**src/rtl/debounce_sync.sv**
```systemverilog
// debounce_sync: two-flop synchronizer followed by a four-state debounce FSM.
// A new input level is accepted only after DEBOUNCE_CYCLES consecutive
// synchronized samples agree; any opposite sample restarts the count.
// Outputs the clean level plus one-cycle rise/fall strobes and a busy flag.
module debounce_sync #(
    parameter int DEBOUNCE_CYCLES = 50000,
    parameter bit INIT_LEVEL      = 1'b0,
    parameter int CNT_W           = 16
) (
    input  logic clk,
    input  logic reset_n,
    input  logic din,
    output logic a_clean,
    output logic rise,
    output logic fall,
    output logic busy
);

    typedef enum logic [1:0] {
        ST_LOW    = 2'b00,
        ST_WAIT_H = 2'b01,
        ST_HIGH   = 2'b10,
        ST_WAIT_L = 2'b11
    } state_t;

    // Last count value of the stability window; reaching it on an agreeing
    // sample completes the N-sample run.
    localparam logic [CNT_W-1:0] CNT_LAST = CNT_W'(DEBOUNCE_CYCLES - 1);
    localparam logic [CNT_W-1:0] CNT_ONE  = CNT_W'(1);
    localparam state_t           ST_RESET = INIT_LEVEL ? ST_HIGH : ST_LOW;

    logic             s1;
    logic             s2;
    state_t           state;
    state_t           state_nxt;
    logic [CNT_W-1:0] cnt;
    logic [CNT_W-1:0] cnt_nxt;
    logic             rise_nxt;
    logic             fall_nxt;

    // Two-flop synchronizer: only s2 is considered safe to use in the FSM.
    // NOTE: sequential state uses non-blocking assignments so every flop
    // samples the pre-edge value of the others (s2 gets old s1, not din).
    always_ff @(posedge clk or negedge reset_n) begin
        if (!reset_n) begin
            s1 <= INIT_LEVEL;
            s2 <= INIT_LEVEL;
        end else begin
            s1 <= din;
            s2 <= s1;
        end
    end

    // State, run-length counter and strobe registers.
    always_ff @(posedge clk or negedge reset_n) begin
        if (!reset_n) begin
            state <= ST_RESET;
            cnt   <= '0;
            rise  <= 1'b0;
            fall  <= 1'b0;
        end else begin
            state <= state_nxt;
            cnt   <= cnt_nxt;
            rise  <= rise_nxt;
            fall  <= fall_nxt;
        end
    end

    // Next-state, counter and strobe decode from the synchronized sample.
    always_comb begin
        // NOTE: every output of this block gets a default first, so no path
        // leaves a value unassigned and no latch is inferred.
        state_nxt = ST_LOW;
        cnt_nxt   = '0;
        rise_nxt  = 1'b0;
        fall_nxt  = 1'b0;
        case (state)
            ST_LOW: begin
                if (s2) begin
                    state_nxt = ST_WAIT_H;
                    cnt_nxt   = CNT_ONE;
                end else begin
                    state_nxt = ST_LOW;
                end
            end
            ST_WAIT_H: begin
                if (!s2) begin
                    state_nxt = ST_LOW;
                end else if (cnt == CNT_LAST) begin
                    state_nxt = ST_HIGH;
                    rise_nxt  = 1'b1;
                end else begin
                    state_nxt = ST_WAIT_H;
                    cnt_nxt   = cnt + CNT_ONE;
                end
            end
            ST_HIGH: begin
                if (!s2) begin
                    state_nxt = ST_WAIT_L;
                    cnt_nxt   = CNT_ONE;
                end else begin
                    state_nxt = ST_HIGH;
                end
            end
            ST_WAIT_L: begin
                if (s2) begin
                    state_nxt = ST_HIGH;
                end else if (cnt == CNT_LAST) begin
                    state_nxt = ST_LOW;
                    fall_nxt  = 1'b1;
                end else begin
                    state_nxt = ST_WAIT_L;
                    cnt_nxt   = cnt + CNT_ONE;
                end
            end
            default: begin
                state_nxt = ST_LOW;
            end
        endcase
    end

    // Level and busy are decoded straight from the state register.
    always_comb begin
        a_clean = (state == ST_HIGH) || (state == ST_WAIT_L);
        busy    = (state == ST_WAIT_H) || (state == ST_WAIT_L);
    end

endmodule

```
**config.mk**
```make
export PLATFORM = asap7
export DESIGN_NAME = debounce_sync
export DESIGN_NICKNAME = d
export VERILOG_FILES = /design/src/rtl/debounce_sync.sv
export SDC_FILE = /design/constraint.sdc
export NUM_CORES = 1
export LEC_CHECK = 0
export BUFFER_PORTS_ARGS = -buffer_cell BUFx2_ASAP7_75t_R
export CAP_MARGIN = 40
export CORE_ASPECT_RATIO = 1.75
export CORE_UTILIZATION = 50
export CORNER = BC
export DETAILED_ROUTE_END_ITERATION = 8
export PLACE_DENSITY = 0.69
export SLEW_MARGIN = 20
export SYNTH_ARGS = -nofsm -noshare
export SYNTH_HDL_FRONTEND = slang
export SYNTH_SLANG_ARGS = --single-unit
```
**constraint.sdc**
```tcl
# times in ps, capacitances in fF
create_clock -name clk -period 225 [get_ports clk]
set_input_delay 22.5 -clock clk [delete_from_list [all_inputs] [get_ports clk]]
set_output_delay 22.5 -clock clk [all_outputs]
set_load 0.5 [all_outputs]
```
==> results.ini <==
[finish]
finalNonFillerCells=191
multiInputGateArea_um2=6.84
drive_above_1_share_pct=21.9
finish.utilization_pct=62.6
layout-area-overhead-vs-synth_pct=19.8
nNetsFinal=141
seqCellArea_um2=8.34
n_diodes=0
fill_cells=171

[power]
pwr_density_cell_nw_per_um2=9650
design_power_total_w=0.000188
vdd.ir_drop.worst_mv=2.60
static-leakage-power_nw=7.74

[worst_setup_path]
arrival_ps=226
cell_with_the_largest_stage_delay_on_the_worst_path=DFFASRHQNx1_ASAP7_75t_R
regToRegSetupSlack_ps=34
critical_path_peak_fanout=12
cp.required_ps=259
setup.worst_path.class=reg -> reg
r2r-start=cnt[0]
startpoint_type=register
critPathLaunch=cnt[0]
crit_path_cell_trace=OR4x1, OR4x1, OA31x2, OA211x2
max_stage_delay_ps=58
timing.rr.end=cnt[14]
cp_common_cell=OR4x1_ASAP7_75t_R
critical_path.endpoint_type=register
logic_depth_of_the_worst_register_to_register_path=4

[global_routing]
grt_first_pass_wirelength_um=434
first_global_vias=1037
grt_overflow=0
grt_max_degree=23
track_usage_pct=5.62

[sta]
max_clock_freq_mhz=5230
timing.final.crit_share_pct=85.0
final_hold_viol_count=0
setup_viol_count_final=0
slew_viol_final=0
fin_worst_hold_slack_ps=3.68
tns_ps=0
fin_crit_ps=191
tightestPinTransition_ps=71.1
grt_setup_unrepaired=false
final.setup_skew_ps=3.11
slew_headroom_pct=77.8

[detailed_routing]
detailedRoute.firstIterationViolations=14
detail_route.drc_violations=0
drtAntennaViolNets=0
post_drt_wl_per_cell_um=1.35
routed-via-count=1029
routed_wirelength_um=257
avgViaCountPerCell=5.39
firstDrtPassIters=2

[synth]
synthMostInstantiatedCell=DFFASRHQNx1_ASAP7_75t_R
synth_comb_area_leader=simple AND/OR/NAND/NOR gates
yosysSeqAreaShare_pct=51.3
synth_largest_type_area_fraction_pct=51.3
synthDominantAreaCellType=DFFASRHQNx1_ASAP7_75t_R
async_flop_share_pct=100
synth.cells.most_frequent=DFFASRHQNx1_ASAP7_75t_R (22), INVx1_ASAP7_75t_R (14), AND3x1_ASAP7_75t_R (13)
synthesis.area_per_instance_um2=0.153
synthesis.instances=106
synth_flop_cell=DFFASRHQNx1_ASAP7_75t_R
synth_warnings=1
synthDistinctLibCells=23
synth_simple_gate_area_share_pct=29.2
yosys.area_share.adder_pct=0
post_synthesis_share_of_cell_area_spent_on_xor_and_xnor_gates_pct=3.95
cell_area_after_technology_mapping_um2=16.2
compound_gate_fraction_of_synth_area_pct=8.98
synthesis_stage_register_bit_count=22
post_synth_main_area_contributors=DFFASRHQNx1_ASAP7_75t_R (51%), AND3x1_ASAP7_75t_R (7.0%), OR3x1_ASAP7_75t_R (5.4%)

[placement]
io_buffer_count=6
post-place-cells=184
place_hpwl_um=196
gp_congestion=0.494

[floorplanning]
floorplan.initialDensity_pct=52.2
fp.coreArea_um2=31.1
die_area_um2=60.2
placement_rows=27
die-width_um=6.31
boundaryPins=7
die_y_um=9.54

[clock_tree]
cts_htree_levels=1
clock_sinks=22
max-clock-path-buffers=2
tritoncts.num_buffers=3
clock_latency_ps=35
cts_root_buf=BUFx2_ASAP7_75t_R
cts_tree=built
cts.clk_slew.worst_paths_ps=27

[run]
max_cap_violations=0

[outcome]
outcome=completed

[min_path]
worst_hold_path_type=in -> async

per-layer routing:
layer | GRT usage [%] | vias up | routed length, um
M7 | 0 | - | 0
M6 | 0 | 0 | 0
M5 | 1.98 | 0 | 6
M4 | 1.16 | 8 | 12
M3 | 13.8 | 32 | 154
M2 | 9.92 | 583 | 83
M1 | - | 406 | -
layout by cell type (no fill, tap or decap):
cell type / synthesis / final
DFFASRHQNx1_ASAP7_75t_R: 22 / 22
TIEHIx1_ASAP7_75t_R: 1 / 22
INVx1_ASAP7_75t_R: 14 / 14
AND3x1_ASAP7_75t_R: 13 / 13
BUFx2_ASAP7_75t_R: 0 / 12
OR3x1_ASAP7_75t_R: 10 / 10
NAND2x1_ASAP7_75t_R: 7 / 7
OR4x1_ASAP7_75t_R: 7 / 7
AND2x2_ASAP7_75t_R: 4 / 4
OAI21x1_ASAP7_75t_R: 4 / 4
XOR2x2_ASAP7_75t_R: 3 / 3
OA211x2_ASAP7_75t_R: 3 / 3
OR2x2_ASAP7_75t_R: 2 / 2
OR5x1_ASAP7_75t_R: 2 / 2
NOR3x1_ASAP7_75t_R: 2 / 2
AND4x1_ASAP7_75t_R: 2 / 2
OA31x2_ASAP7_75t_R: 1 / 1
AO31x2_ASAP7_75t_R: 1 / 1
AO21x1_ASAP7_75t_R: 1 / 1
XNOR2x2_ASAP7_75t_R: 1 / 1
AND5x1_ASAP7_75t_R: 1 / 1
OA21x2_ASAP7_75t_R: 1 / 1
BUFx8_ASAP7_75t_R: 0 / 1
BUFx3_ASAP7_75t_R: 3 / 1
what timing repair did:
| action | in CTS | in global routing |
|---|---|---|
| resized for setup | 0 | 0 |
| hold buffers | 3 | 0 |
| endpoints found under the setup margin | 0 | 0 |
| endpoints found under the hold margin | 23 | 0 |
| setup buffers | 0 | 0 |
stage by stage:
| stage | instance area [um^2] | setup WS [ps] |
|---|---|---|
| final | 19.5 | 33.7 |
| after global routing | 19.5 | 29.3 |
| after CTS | 19.5 | 35.1 |
| after detailed placement | 18.9 | 36.9 |
| after global placement | 18.9 | 40.2 |
| after floorplan | 17.2 | 47.8 |
kinds of logic after synthesis:
group	Yosys count
and+or+nand+nor	50
DFF	22
buffers and inverters	18
AOI/OAI and AO/OA	11
xor gates and xnor gates	4
other	1
sequential cells by signal, summed over array words and instances (netlist names):
name / flops
cnt: 16
fall: 1
rise: 1
s1: 1
s2: 1
state: 2
worst max path at each step:
stage	slack, ps	depth (start not counted)	end
after floorplan	48	5	fall
after global placement	40	4	cnt[14]
after CTS	35	4	cnt[14]
final	34	4	cnt[14]
after global routing	29	4	cnt[14]
after detailed placement	37	4	cnt[14]
power breakdown:
group	switching, W	total [W]	leakage, nW	internal (W)
clock network	0.0000444	0.0000825	0.283	0.0000382
registers	0.00000225	0.0000899	2.26	0.0000877
logic	0.0000100	0.0000154	5.19	0.00000535
total	0.0000567	0.000188	7.74	0.000131
worst max-delay path: cells and delay by family (launching register included):
family	cells	cell delay [ps]
DFF	1	58
and+or+nand+nor	2	66
AOI/OAI and AO/OA	2	65
layout make-up:
type	count	share of cell area, %
Sequential cell	22	42.8
Multi-Input combinational cell	65	35.1
Tap cell	54	8.09
Tie cell	22	4.94
Timing Repair Buffer	10	3.82
Inverter	14	3.15
Clock buffer	4	2.02
No activity file was read; power rests on OpenSTA's default activity.
